--- config.mk ---
export PLATFORM = ihp-sg13g2
export DESIGN_NAME = mips_rom_loader_flat
export DESIGN_NICKNAME = d
export VERILOG_FILES = /design/src/rtl/mips_rom_loader_if.sv /design/src/rtl/mips_rom_loader.sv /design/src/flat_wrapper.sv
export SDC_FILE = /design/constraint.sdc
export NUM_CORES = 1
export LEC_CHECK = 0
export ABC_AREA = 1
export ABC_CLOCK_PERIOD_IN_PS = 2300
export BUFFER_PORTS_ARGS = -buffer_cell sg13g2_buf_2
export CAP_MARGIN = 20
export CORE_MARGIN = 24
export CORE_UTILIZATION = 30
export DETAILED_ROUTE_END_ITERATION = 6
export GPL_ROUTABILITY_DRIVEN = 0
export PLACE_DENSITY_LB_ADDON = 0.3
export SYNTH_ARGS = -nofsm -noshare
export SYNTH_HDL_FRONTEND = slang
export SYNTH_SLANG_ARGS = --single-unit
--- constraint.sdc ---
create_clock -name clk -period 2.3 [get_ports clk]
set_input_delay 0.345 -clock clk [delete_from_list [all_inputs] [get_ports clk]]
set_output_delay 0.345 -clock clk [all_outputs]
set_load 0.1 [all_outputs]
--- src/rtl/mips_rom_loader_if.sv ---
// mips_rom_loader_if: byte stream, ROM write port and core control of the boot loader
interface mips_rom_loader_if #(
  parameter int ADDR_W = 8,
  parameter int DATA_W = 32
);
  logic start, in_valid, in_ready, rom_we, core_run, done, error;
  logic [7:0] in_data;
  logic [ADDR_W-1:0] rom_addr;
  logic [DATA_W-1:0] rom_wdata;
  modport master (
    output start, in_valid, in_data,
    input in_ready, rom_we, rom_addr, rom_wdata, core_run, done, error
  );
  modport slave (
    input start, in_valid, in_data,
    output in_ready, rom_we, rom_addr, rom_wdata, core_run, done, error
  );
endinterface

--- src/rtl/mips_rom_loader.sv ---
// mips_rom_loader: loads a checksummed big-endian word image into instruction ROM, then releases the core
module mips_rom_loader #(
  parameter int ADDR_W = 8,
  parameter int MAX_WORDS = 256
) (
  input logic clk,
  input logic rst_n,
  mips_rom_loader_if.slave bus
);
  typedef enum logic [2:0] {IDLE, CNT_HI, CNT_LO, DATA, CKSUM, RUN, ERR} state_t;
  localparam logic [16:0] MAXW = 17'(MAX_WORDS);
  state_t state;
  logic [15:0] cnt, widx, n;
  logic [1:0] bidx;
  logic [23:0] sh;
  logic [7:0] xsum;
  logic acc, last;
  assign acc = bus.in_valid && bus.in_ready;
  assign n = {cnt[15:8], bus.in_data};
  assign last = widx == cnt - 16'd1;
  always_ff @(posedge clk or negedge rst_n)
    if (!rst_n) begin
      state <= IDLE;
      bus.in_ready <= 1'b0;
      bus.rom_we <= 1'b0;
      bus.rom_addr <= '0;
      bus.rom_wdata <= '0;
      bus.core_run <= 1'b0;
      bus.done <= 1'b0;
      bus.error <= 1'b0;
      cnt <= '0;
      widx <= '0;
      bidx <= '0;
      sh <= '0;
      xsum <= '0;
    end else begin
      bus.rom_we <= 1'b0;
      case (state)
        IDLE, RUN, ERR: if (bus.start) begin
          state <= CNT_HI;
          bus.in_ready <= 1'b1;
          bus.core_run <= 1'b0;
          bus.done <= 1'b0;
          bus.error <= 1'b0;
          xsum <= '0;
          widx <= '0;
          bidx <= '0;
        end
        CNT_HI: if (acc) begin
          cnt[15:8] <= bus.in_data;
          xsum <= xsum ^ bus.in_data;
          state <= CNT_LO;
        end
        CNT_LO: if (acc) begin
          cnt[7:0] <= bus.in_data;
          xsum <= xsum ^ bus.in_data;
          if (n == 16'd0) state <= CKSUM;
          else if ({1'b0, n} > MAXW) begin
            state <= ERR;
            bus.in_ready <= 1'b0;
            bus.error <= 1'b1;
          end else state <= DATA;
        end
        DATA: begin
          if (acc) begin
            xsum <= xsum ^ bus.in_data;
            bidx <= bidx + 2'd1;
            sh <= {sh[15:0], bus.in_data};
            if (bidx == 2'd3) begin
              bus.rom_we <= 1'b1;
              bus.rom_addr <= widx[ADDR_W-1:0];
              bus.rom_wdata <= {sh, bus.in_data};
              // stall the stream during the final write so the checksum byte lands in CKSUM
              if (last) bus.in_ready <= 1'b0;
            end
          end
          if (bus.rom_we) begin
            widx <= widx + 16'd1;
            if (last) begin
              state <= CKSUM;
              bus.in_ready <= 1'b1;
            end
          end
        end
        CKSUM: if (acc) begin
          bus.in_ready <= 1'b0;
          if (bus.in_data == xsum) begin
            state <= RUN;
            bus.core_run <= 1'b1;
            bus.done <= 1'b1;
          end else begin
            state <= ERR;
            bus.error <= 1'b1;
          end
        end
        default: state <= IDLE;
      endcase
    end
endmodule

--- src/flat_wrapper.sv ---
// flat-port wrapper written by rule: the top's interface ports become plain ports
module mips_rom_loader_flat 
#(
  parameter int ADDR_W = 8,
  parameter int MAX_WORDS = 256
)
  (clk, rst_n, bus_start, bus_in_valid, bus_in_data, bus_in_ready, bus_rom_we, bus_rom_addr, bus_rom_wdata, bus_core_run, bus_done, bus_error);
  mips_rom_loader_if #(.ADDR_W(ADDR_W), .DATA_W(32)) bus_i ();
  input logic clk;
  input logic rst_n;
  input wire logic [$bits(bus_i.start)-1:0] bus_start;
  input wire logic [$bits(bus_i.in_valid)-1:0] bus_in_valid;
  input wire logic [$bits(bus_i.in_data)-1:0] bus_in_data;
  output wire logic [$bits(bus_i.in_ready)-1:0] bus_in_ready;
  output wire logic [$bits(bus_i.rom_we)-1:0] bus_rom_we;
  output wire logic [$bits(bus_i.rom_addr)-1:0] bus_rom_addr;
  output wire logic [$bits(bus_i.rom_wdata)-1:0] bus_rom_wdata;
  output wire logic [$bits(bus_i.core_run)-1:0] bus_core_run;
  output wire logic [$bits(bus_i.done)-1:0] bus_done;
  output wire logic [$bits(bus_i.error)-1:0] bus_error;
  assign bus_i.start = bus_start;
  assign bus_i.in_valid = bus_in_valid;
  assign bus_i.in_data = bus_in_data;
  assign bus_in_ready = bus_i.in_ready;
  assign bus_rom_we = bus_i.rom_we;
  assign bus_rom_addr = bus_i.rom_addr;
  assign bus_rom_wdata = bus_i.rom_wdata;
  assign bus_core_run = bus_i.core_run;
  assign bus_done = bus_i.done;
  assign bus_error = bus_i.error;
  mips_rom_loader #(.ADDR_W(ADDR_W), .MAX_WORDS(MAX_WORDS)) u_core (.clk(clk), .rst_n(rst_n), .bus(bus_i));
endmodule
# After elaboration in Yosys (flattened, before gate mapping)

Index checks and enable logic that the tools add are counted.

Add/sub/neg operators: 3
Order comparisons: 1
Eq/ne operators: 21
Multiplexer cells: 43
Bitwise gates (word level): 1
Reduce and logical (&&, ||, !) cells: 21

Operators by type and width:

| cell                  | number |
|---|---|
| $mux 16               | 2 |
| $pmux 16 s2           | 1 |
| $mux 3                | 8 |
| $mux 1                | 21 |
| $ne 2x1->1 const B    | 9 |
| $add 16x1->16 const B | 1 |
| $eq 16x16->1          | 1 |
| $gt 16x9->1 const B   | 1 |
| $logic_not 16->1      | 1 |
| $mux 8                | 2 |
| $pmux 8 s2            | 1 |
| $sub 16x1->16 const B | 1 |
| $pmux 3 s5            | 1 |
| $reduce_and 3->1      | 4 |
| $reduce_and 6->1      | 2 |
| $eq 3x3->1 const B    | 3 |
| $eq 8x8->1            | 1 |
| $xor 8x8->8           | 1 |
| $reduce_and 7->1      | 1 |
| $eq 3x2->1 const B    | 2 |
| $mux 2                | 3 |
| $ne 2x2->1 const B    | 3 |
| $reduce_and 2->1      | 3 |
| $reduce_bool 2->1     | 3 |
| 13 further kinds      | 14 |

Register bits: 113

# Logic depth before layout (Yosys ltp)

Gate-level depths: netlist (run 1).

Depth in word-level cells: 8
Gate-level depth with buffers: 21
Mapped depth without buffers: 21

# Worst setup path after synthesis (run 1)

No wires, ideal clock.

Kind: register -> register
From: reg u_core.cnt[1]
To: reg u_core.state[0]
Data arrival time: 1461 ps
Required time: 2181 ps
Setup slack: 720 ps
Cell stages (with the launch flop): 15
Buffers on the path: 0
Clock period less this slack: 1580 ps
Cell sequence: dfrbpq_1 nor2_2 nand4_1 nor3_2 nand3_1 nor2_2 nand2_2 xnor2_1 xnor2_1 nor2_1 nand3_1 nand2_2 nand3_1 nor2_1 nor2_1

Longest elaborated chain between the ends: 4

RTL lines:

| item                       | RTL line              | text |
|---|---|---|
| start: declaration         | mips_rom_loader.sv:13 | `logic [15:0] cnt, widx, n;` |
| start signal: assignment   | mips_rom_loader.sv:55 | `cnt[7:0] <= bus.in_data;` |
| $sub 16x1->16              | mips_rom_loader.sv:20 | `assign last = widx == cnt - 16'd1;` |
| $eq 16x16->1               | mips_rom_loader.sv:20 |  |
| $ne 2x1->1 (no line)       | --                    |  |
| $reduce_and 6->1 (no line) | --                    |  |
| end signal: assignment     | mips_rom_loader.sv:23 | `state <= IDLE;` |
| end signal: assignment     | mips_rom_loader.sv:40 | `state <= CNT_HI;` |
| end signal: assignment     | mips_rom_loader.sv:52 | `state <= CNT_LO;` |
| end: declaration           | mips_rom_loader.sv:12 | `state_t state;` |

Every way passes these cells.
A chain may end at the register's enable or synchronous reset.

# Worst setup path in the final report (run 1)

From: reg u_core.state[1]
To: reg u_core.widx[15]

Longest elaborated chain between the ends: 4
Elaborated cells between the ends (all ways): 10

RTL lines:

| item                                                             | RTL line              | text |
|---|---|---|
| $eq 3x3->1 / $logic_not 3->1 (equally long branches)             | mips_rom_loader.sv:38 | `case (state)` |
| $reduce_or 3->1                                                  | mips_rom_loader.sv:38 |  |
| $ne 2x2->1 (no line) / $reduce_bool 2->1 (equally long branches) | --                    |  |
| $reduce_and 3->1 (no line)                                       | --                    |  |
| end signal: assignment                                           | mips_rom_loader.sv:78 | `widx <= widx + 16'd1;` |
| end: declaration                                                 | mips_rom_loader.sv:13 |  |

Parallel ways exist; a longest one is shown, timed or not.

==> metrics, run 1 <==
worst min-delay path startpoint=bus_in_data[3]; sequential fraction of the synthesis area=58.14%; via density per instance=5.806; YS warnings=1; via count=4273; # IOs=57; total CTS buffers=49; Max Slew Vio Count=0; status=finished with violations; critical path's slowest cell=nand2_1; clk buf depth=3; R2R cell count=12; WP buf/inv=4; max_cap viols=0; Clock Latency Late Sink=0.38 ns; Hold Crit Class=input pin to register; failing checks=fanout limit; final cycle utilization of the critical path=85.68%; first-pass GRT wire length=29600 um; final hold violation count=0; Power per Cell Area=729.6 mW/mm2; Worst-Margin Slew=0.3174 ns; delay-heaviest family, CP=simple AND/OR/NAND/NOR gates; Detailed Place HPWL=14370 um; Yosys cell types=25; Startpoint Class=register; gr ovfl total=0; CTS tree=built; DR DRC count=0; Synth area leader=dfrbpq_1; most common cell in the netlist=dfrbpq_1; Worst-path clk slew=0.02 ns; Fmax achieved=507.4 MHz; Synth area leaders=dfrbpq_1 (58%), nand2_1 (7.9%), o21ai_1 (5.6%), nor2_1 (5.6%), a21oi_1 (5.4%); r2r startpoint=u_core.state[1]; # Post-CTS Setup Buffers=0; multi-input logic area=0.003467 mm2; final worst slack=0.3293 ns; fillers=1946; Hold EP=u_core.sh[3]; Gate Count Post-Synth=589; post-place setup slack=0.2562 ns; Total GRT Usage=5.072%; unrepaired setup endpoints after global routing=no; DRT antenna net count=0; Synth Flop Type=dfrbpq_1; R2R Path End=u_core.widx[15]; H-tree depth=5; critical path type=register to register; TritonCTS Sinks=113; crit-path cells=inv_1, nor3_1, inv_1, nand2_1, nor2_1, nand2_1, inv_1, nor2_1, inv_1, nand4_1, o21ai_1, a21oi_1; vias in the first global route=4520; synthesis-to-finish area growth=24.12%; Setup Skew=0.02086 ns; reg-to-reg slack, setup=0.33 ns; core area=0.03096 mm2; clk root buf=buf_8; Die W=226.2 um; hold_buf cts=0; largest net degree at the start of global routing=17; VDD IR max=6393 uV; Max transition margin=87.34%; critical path capture point type=register; # Taps=0; crit path max fanout=8; post-CTS sizing=0; Die H=226.2 um; fin crit period=1.971 ns; ANT cells=0; Post-synth top cells=dfrbpq_1 (113), nand2_1 (103), nor2_1 (73); max-fanout violation count=1; most used cell, CP=inv_1; syn_nets=601; Row Count=46; 1st-iter DRT viols=174; TritonRoute pass-1 iters=4; Seq. cell area=0.005536 mm2; Syn Area/Cell=16.17 um2; drt total wl=18790 um; Seq cells post-synth=113; final core utilization=38.17%; worst hold stages=3; area of the mapped netlist=0.009522 mm2; Nets=735; DIE AREA=0.05115 mm2; TNS Setup=0 ns; slowest stage delay, CP=0.26 ns; Setup violations, final=0; initial antenna violation count=0; Initial Util=30.75%; leakage power=1271 nW; wire per inst=25.53 um; Synth top area share=58.14%; WP data required=2.56 ns; share of layout cells above drive strength 1=16.17%; port bufs=56; Worst EP arrival=2.23 ns
-- worst max path at each step --
stage / from / endpoint / slack, ns / cells past startpoint
final: u_core.state[1] / u_core.widx[15] / 0.33 / 12
after global routing: u_core.state[1] / u_core.widx[15] / 0.10 / 12
after CTS: u_core.state[0] / u_core.bus.rom_wdata[29] / 0.24 / 9
after detailed placement: u_core.state[0] / u_core.bus.rom_wdata[29] / 0.26 / 9
after global placement: u_core.state[0] / u_core.bus.rom_addr[6] / 0.29 / 9
after floorplan: u_core.cnt[1] / u_core.state[0] / 0.72 / 14
-- report_power, final --
part / switching, mW / internal, mW / total, mW
sequential: 0.247 / 3.52 / 3.77
clock: 0.806 / 2.08 / 2.89
combinational: 1.40 / 0.569 / 1.97
-- cell families after synthesis --
logic type / share of synthesized area (%)
AOI/OAI and AO/OA: 11.17
buffers and inverters: 5.488
xor gates and xnor gates: 4.116
muxes: 1.524
DFF: 58.14
and+or+nand+nor: 19.57
-- flip-flops by register name, indices dropped and copies added (netlist names) --
name	count
u_core.bus.rom_wdata	32
u_core.sh	24
u_core.cnt	16
u_core.widx	16
u_core.bus.rom_addr	8
u_core.xsum	8
u_core.state	3
u_core.bidx	2
u_core.bus.core_run	1
u_core.bus.error	1
u_core.bus.in_ready	1
u_core.bus.rom_we	1
-- per-layer routing --
layer	part of all wire [%]	GRT usage, %	routed length, um	vias to the layer above
Metal1	-	-	-	2278
Metal2	53	12.36	9894	1945
Metal3	46	8.287	8592	50
Metal4	1.6	0.06849	301	0
Metal5	0	0	0	-
-- layout make-up --
type                    count  area share (%)
inverters                  70           3.239
repair buffers            102           7.169
clock inverters            15          0.6908
clock buffers              49           12.73
multi-input cells         387           29.34
flip-flops and latches    113           46.84
-- worst register-to-register path, stage delays in order, from the launching register on --
cell and delay, ns:
dfrbpq_1 0.20, inv_1 0.09, nor3_1 0.08, inv_1 0.07, nand2_1 0.08, nor2_1 0.12, nand2_1 0.26, inv_1 0.25
nor2_1 0.14, inv_1 0.17, nand4_1 0.22, o21ai_1 0.13, a21oi_1 0.05
-- per-stage QoR --
| step | total power [mW] | hold slack [ns] | cells | instance area [um2] |
|---|---|---|---|---|
| floorplan | 5.257 | 0.2679 | 589 | 9522 |
| global placement | 5.730 | 0.2760 | 672 | 10230 |
| detailed placement | 5.764 | 0.2821 | 672 | 10230 |
| CTS | 8.673 | 0.1617 | 736 | 11820 |
| global route | 9.010 | 0.1644 | 736 | 11820 |
| finish | 8.623 | 0.1811 | 736 | 11820 |
-- cells in the final DEF (no fill, tap or decap), types with 2 or more instances in the layout --
cell	n
nand3_1	18
nor2_1	72
xnor2_1	26
nor3_2	2
mux2_1	8
o21ai_1	59
buf_8	33
nor2b_1	6
nand2_1	103
nand2_2	2
nor3_1	11
dfrbpq_1	113
nor2_2	6
a21oi_1	57
nand4_1	10
buf_2	59
buf_16	16
inv_1	84
buf_1	43
Power figures use the tool's default switching activity.
==> inputs of run 2 (changes only) <==
--- a/config.mk
+++ b/config.mk
@@ -6,7 +6,7 @@
 export NUM_CORES = 1
 export LEC_CHECK = 0
 export ABC_AREA = 1
-export ABC_CLOCK_PERIOD_IN_PS = 2300
+export ABC_CLOCK_PERIOD_IN_PS = 2000
 export BUFFER_PORTS_ARGS = -buffer_cell sg13g2_buf_2
 export CAP_MARGIN = 20
 export CORE_MARGIN = 24
@@ -17,3 +17,4 @@
 export SYNTH_ARGS = -nofsm -noshare
 export SYNTH_HDL_FRONTEND = slang
 export SYNTH_SLANG_ARGS = --single-unit
+export TNS_END_PERCENT = 50
==> constraint.sdc (replaced) <==
create_clock -name clk -period 2 [get_ports clk]
set_input_delay 0.3 -clock clk [delete_from_list [all_inputs] [get_ports clk]]
set_output_delay 0.3 -clock clk [all_outputs]
set_load 0.02 [all_outputs]
==> metrics, run 2 (synthesized netlist as in run 1, its figures left out) <==
failing checks=fanout limit; Startpoint Class=register; share of layout cells above drive strength 1=16.24% (+0.073 points); crit path max fanout=4 (-4); DRT antenna net count=0 (unchanged); VDD IR max=15170 uV (+140%); commonest cells after routing, fill and taps aside=dfrbpq_1 (113), nand2_1 (103), inv_1 (84); largest net degree at the start of global routing=17 (unchanged); CTS tree=built; reg-to-reg slack, setup=0.20 ns (-0.13 ns); critical path type=register to register; DIE AREA=0.05115 mm2 (unchanged); synthesis-to-finish area growth=24.98%; fin crit period=1.804 ns (-0.1664 ns); status=finished with violations; Initial Util=30.75% (unchanged); Die W=226.2 um (unchanged); H-tree depth=5 (unchanged); Setup Skew=0.007985 ns (-0.01288 ns); DR DRC count=0 (unchanged); TNS Setup=0 ns (unchanged); total CTS buffers=49 (unchanged); Max Slew Vio Count=0 (unchanged); # Taps=0 (unchanged); via count=4273 (unchanged); WP data required=2.25 ns (-0.31 ns); max reg flops=32 (unchanged); leakage power=1267 nW (-0.36%); gr ovfl total=0 (unchanged); unrepaired setup endpoints after global routing=no; Setup violations, final=0 (unchanged); worst min-delay path startpoint=bus_in_data[1]; clk buf depth=3 (unchanged); max_cap viols=0 (unchanged); most common cell after layout, fill and taps aside=dfrbpq_1; post-place setup slack=0.1997 ns (-0.05651 ns); final cycle utilization of the critical path=90.21% (+4.5 points); final hold violation count=0 (unchanged); ANT cells=0 (unchanged); initial antenna violation count=0 (unchanged); Critical Path Start=u_core.cnt[1]; # IOs=57 (unchanged); final worst slack=0.1958 ns (-0.1336 ns); Nets=744 (+1.2%); Max transition margin=86.86% (-0.48 points); max-fanout violation count=1 (unchanged); clk root buf=buf_8; Worst-Margin Slew=0.3296 ns (+0.01216 ns); Largest Register=u_core.bus.rom_wdata; critical path capture point type=register; r2r startpoint=u_core.cnt[1]; via density per instance=5.736 (-1.2%); Worst-path clk slew=0.02 ns (about the same); core area=0.03096 mm2 (unchanged); port bufs=56 (unchanged); Clock Latency Late Sink=0.37 ns (about the same); TritonRoute pass-1 iters=4 (unchanged); TritonCTS Sinks=113 (unchanged); Worst EP arrival=2.05 ns (-0.18 ns); largest registers=u_core.bus.rom_wdata (32), u_core.sh (24); 1st-iter DRT viols=151 (-13%); wire per inst=25.34 um (-0.71%); first-pass GRT wire length=29510 um (-0.29%); vias in the first global route=4461 (-1.3%); Die H=226.2 um (unchanged); Detailed Place HPWL=14620 um (+1.7%); Hold Crit Class=input pin to register; Power per Cell Area=784.2 mW/mm2 (+7.5%); Row Count=46 (unchanged); drt total wl=18880 um (+0.50%); Total GRT Usage=5.044% (-0.028 points); Fmax achieved=554.2 MHz (+9.2%)
run 2: final timing paths:
path / to / depth (start not counted)
setup reg to reg: u_core.state[1] / 14
min in group asynchronous: u_core.bus.rom_wdata[0] / 1
hold / removal: u_core.sh[1] / 3
setup / recovery: u_core.state[1] / 14
max in group asynchronous: u_core.sh[17] / 4
hold reg to reg: u_core.sh[10] / 2
run 2: power by group:
part / internal (mW) / total, mW / switching [mW]
clock network: 2.39 / 3.29 / 0.903
registers: 4.05 / 4.34 / 0.288
logic: 0.658 / 1.70 / 1.04
total: 7.10 / 9.33 / 2.23
run 2: per-layer routing:
metal	global-route usage [%]	wire, um	vias to the layer above
Metal5	0	0	-
Metal1	-	-	2303
Metal2	12.24	9942	1919
Metal3	8.333	8609	51
Metal4	0	331	0
run 2: worst max-delay path, stage by stage (launching register included):
cell	delay (ns)
dfrbpq_1	0.21
nor2_2	0.10
nand4_1	0.19
nor3_2	0.13
nand3_1	0.13
nor2_2	0.12
nand2_2	0.10
xnor2_1	0.12
xnor2_1	0.11
nor2_1	0.07
nand3_1	0.11
nand2_2	0.05
nand3_1	0.12
nor2_1	0.08
nor2_1	0.04
run 2: through the flow:
step / util [%] / instance area [um2] / total power [mW] / hold WS, ns / std cells
after floorplan: - / 9522 / 5.492 / 0.2679 / 589
after global placement: 33.28 / 10310 / 6.022 / 0.2827 / 680
after detailed placement: 33.28 / 10310 / 6.073 / 0.2891 / 680
after CTS: 38.40 / 11890 / 9.405 / 0.1026 / 744
after global routing: 38.43 / 11900 / 9.797 / 0.1080 / 745
final: 38.43 / 11900 / 9.333 / 0.1262 / 745
run 2: area by class of cell:
| class | count | area [um2] |
|---|---|---|
| multi-input cells | 387 | 3464 |
| repair buffers | 111 | 932.6 |
| clock buffers | 49 | 1504 |
| clock inverters | 15 | 81.65 |
| flip-flops and latches | 113 | 5536 |
| inverters | 70 | 382.8 |
| fillers | 1935 | 19060 |
run 2: repair_timing:
item / CTS / global route
setup endpoints to repair: 0 / 6
hold endpoints to repair: 0 / 0
setup buffers: 0 / 1
hold buffers: 0 / 0
gates resized for setup: 0 / 1
==> inputs of run 3 (changes only) <==
--- a/config.mk
+++ b/config.mk
@@ -6,7 +6,7 @@
 export NUM_CORES = 1
 export LEC_CHECK = 0
 export ABC_AREA = 1
-export ABC_CLOCK_PERIOD_IN_PS = 2000
+export ABC_CLOCK_PERIOD_IN_PS = 2250
 export BUFFER_PORTS_ARGS = -buffer_cell sg13g2_buf_2
 export CAP_MARGIN = 20
 export CORE_MARGIN = 24
==> constraint.sdc (replaced) <==
create_clock -name clk -period 2.25 [get_ports clk]
set_input_delay 0.3375 -clock clk [delete_from_list [all_inputs] [get_ports clk]]
set_output_delay 0.3375 -clock clk [all_outputs]
set_load 0.02 [all_outputs]
==> metrics, run 3 (synthesized netlist as in run 1, its figures left out) <==
status=finished with violations; failing checks=fanout limit; placed cell area=0.01025 mm2 (-0.58%); WP data required=2.48 ns (+0.23 ns); via density per instance=5.820 (+1.5%); post-CTS sizing=0 (unchanged); WL Metal4=314 um (-5.1%); WL Metal2=9946 um (about the same); DP Cell Count=674 (-0.88%); core area=0.03096 mm2 (unchanged); max_cap viols=0 (unchanged); multi-input logic area=0.003464 mm2 (unchanged); leakage power=1264 nW (-0.25%); Hold Crit Class=input pin to register; TritonRoute pass-1 iters=4 (unchanged); fillers=1960 (+1.3%); critical path capture point type=register; VDD IR max=6717 uV (-56%); most used cell, CP=inv_1; Worst-Margin Slew=0.3380 ns (+0.008450 ns); fin crit period=1.894 ns (+0.08940 ns); Total GRT Usage=5.089% (+0.045 points); CTS tree=built; DIE AREA=0.05115 mm2 (unchanged); Setup Skew=0.01304 ns (+0.005058 ns); clk root buf=buf_8; commonest cells after routing, fill and taps aside=dfrbpq_1 (113), nand2_1 (103), inv_1 (84); WP buf/inv=5 (+5); Largest Register=u_core.bus.rom_wdata; TNS Setup=0 ns (unchanged); initial antenna violation count=0 (unchanged); clk buf depth=3 (unchanged); Max Slew Vio Count=0 (unchanged); port bufs=56 (unchanged); Setup violations, final=0 (unchanged); 1st-iter DRT viols=153 (+1.3%); Design Area, Final=0.01183 mm2 (-0.58%); via count=4295 (+0.51%); Nets=737 (-0.94%); fin cells=738 (-0.94%); largest net degree at the start of global routing=17 (unchanged); max-fanout violation count=1 (unchanged); wire per inst=25.69 um (+1.4%); Worst-path clk slew=0.02 ns (about the same); unrepaired setup endpoints after global routing=no; hold_buf cts=0 (unchanged); max reg flops=32 (unchanged); # IOs=57 (unchanged); synthesis-to-finish area growth=24.26%; drt total wl=18960 um (+0.41%); # Taps=0 (unchanged); crit path max fanout=8 (+4); Clock Latency Late Sink=0.37 ns (about the same); DRT antenna net count=0 (unchanged); Power per Cell Area=704.3 mW/mm2 (-10%); Row Count=46 (unchanged); Seq. cell area=0.005536 mm2 (unchanged); TritonCTS Sinks=113 (unchanged); critical path type=register to register; # Post-CTS Setup Buffers=0 (unchanged); total CTS buffers=49 (unchanged); slowest stage delay, CP=0.28 ns (+0.07 ns); Metal3 Wirelength=8699 um (+1.0%); Die H=226.2 um (unchanged); crit-path cells=inv_1, nor3_1, inv_1, nand2_1, nor2_1, nand2_1, inv_1, nor2_1, inv_1, buf_1, nand3_1, a21oi_1; share of layout cells above drive strength 1=16.12% (-0.12 points); critical path's slowest cell=inv_1; Detailed Place HPWL=14490 um (-0.90%); final hold violation count=0 (unchanged); most common cell after layout, fill and taps aside=dfrbpq_1; vias in the first global route=4537 (+1.7%); gr ovfl total=0 (unchanged); Pwr Total=8.333 mW (-11%); Worst EP arrival=2.13 ns (+0.08 ns); Max transition margin=86.52% (-0.34 points); first-pass GRT wire length=29820 um (+1.0%); Startpoint Class=register; Initial Util=30.75% (unchanged); Die W=226.2 um (unchanged); largest registers=u_core.bus.rom_wdata (32), u_core.sh (24); DR DRC count=0 (unchanged); ANT cells=0 (unchanged); delay-heaviest family, CP=simple AND/OR/NAND/NOR gates; Fmax achieved=528.1 MHz (-4.7%); final cycle utilization of the critical path=84.16% (-6.1 points); H-tree depth=5 (unchanged)
==> run 3: cell count changes in the layout (fill, tap and decap cells not counted) <==
cell,delta
buf_1,-5
buf_2,-1
buf_8,-1
==> run 3: layout make-up <==
class,count,area share (%)
clock buffers,49,12.71
inverters,70,3.236
repair buffers,104,7.299
multi-input cells,387,29.27
clock inverters,15,0.6901
flip-flops and latches,113,46.79
==> run 3: final timing paths <==
check / from / end / slack [ns] / cells past startpoint
max in group asynchronous: rst_n / u_core.bus.rom_addr[6] / 1.35 / 4
min in group asynchronous: rst_n / u_core.cnt[13] / 0.36 / 2
setup / recovery: u_core.state[1] / u_core.widx[13] / 0.36 / 12
setup reg to reg: u_core.state[1] / u_core.widx[13] / 0.36 / 12
hold / removal: bus_in_data[1] / u_core.sh[1] / 0.16 / 3
hold reg to reg: u_core.sh[3] / u_core.sh[11] / 0.29 / 2
==> run 3: where the power goes <==
group	internal, mW	total (mW)	switching [mW]
Combinational	0.578	1.51	0.934
Sequential	3.60	3.87	0.269
Clock	2.12	2.95	0.825
Total	6.30	8.33	2.03
==> run 3: worst min-delay path: stages <==
cell     delay (ns)
buf_2          0.08
nand2_1        0.04
o21ai_1        0.04
==> run 3: per-layer routing <==
metal / GRT usage (%) / vias to the layer above / part of all wire [%]
Metal5: 0 / - / 0
Metal1: - / 2294 / -
Metal3: 8.480 / 55 / 46
Metal4: 0.02568 / 0 / 1.7
Metal2: 12.23 / 1946 / 52
==> run 3: metrics by stage <==
step           worst slack [ns]  util [%]  hold slack (ns)
2_1_floorplan            0.6695         -           0.2679
3_3_place_gp             0.4466     33.09           0.2813
3_5_place_dp             0.3774     33.09           0.2876
4_1_cts                  0.3812     38.21           0.1531
5_1_grt                  0.1587     38.21           0.1177
6_report                 0.3564     38.21           0.1619
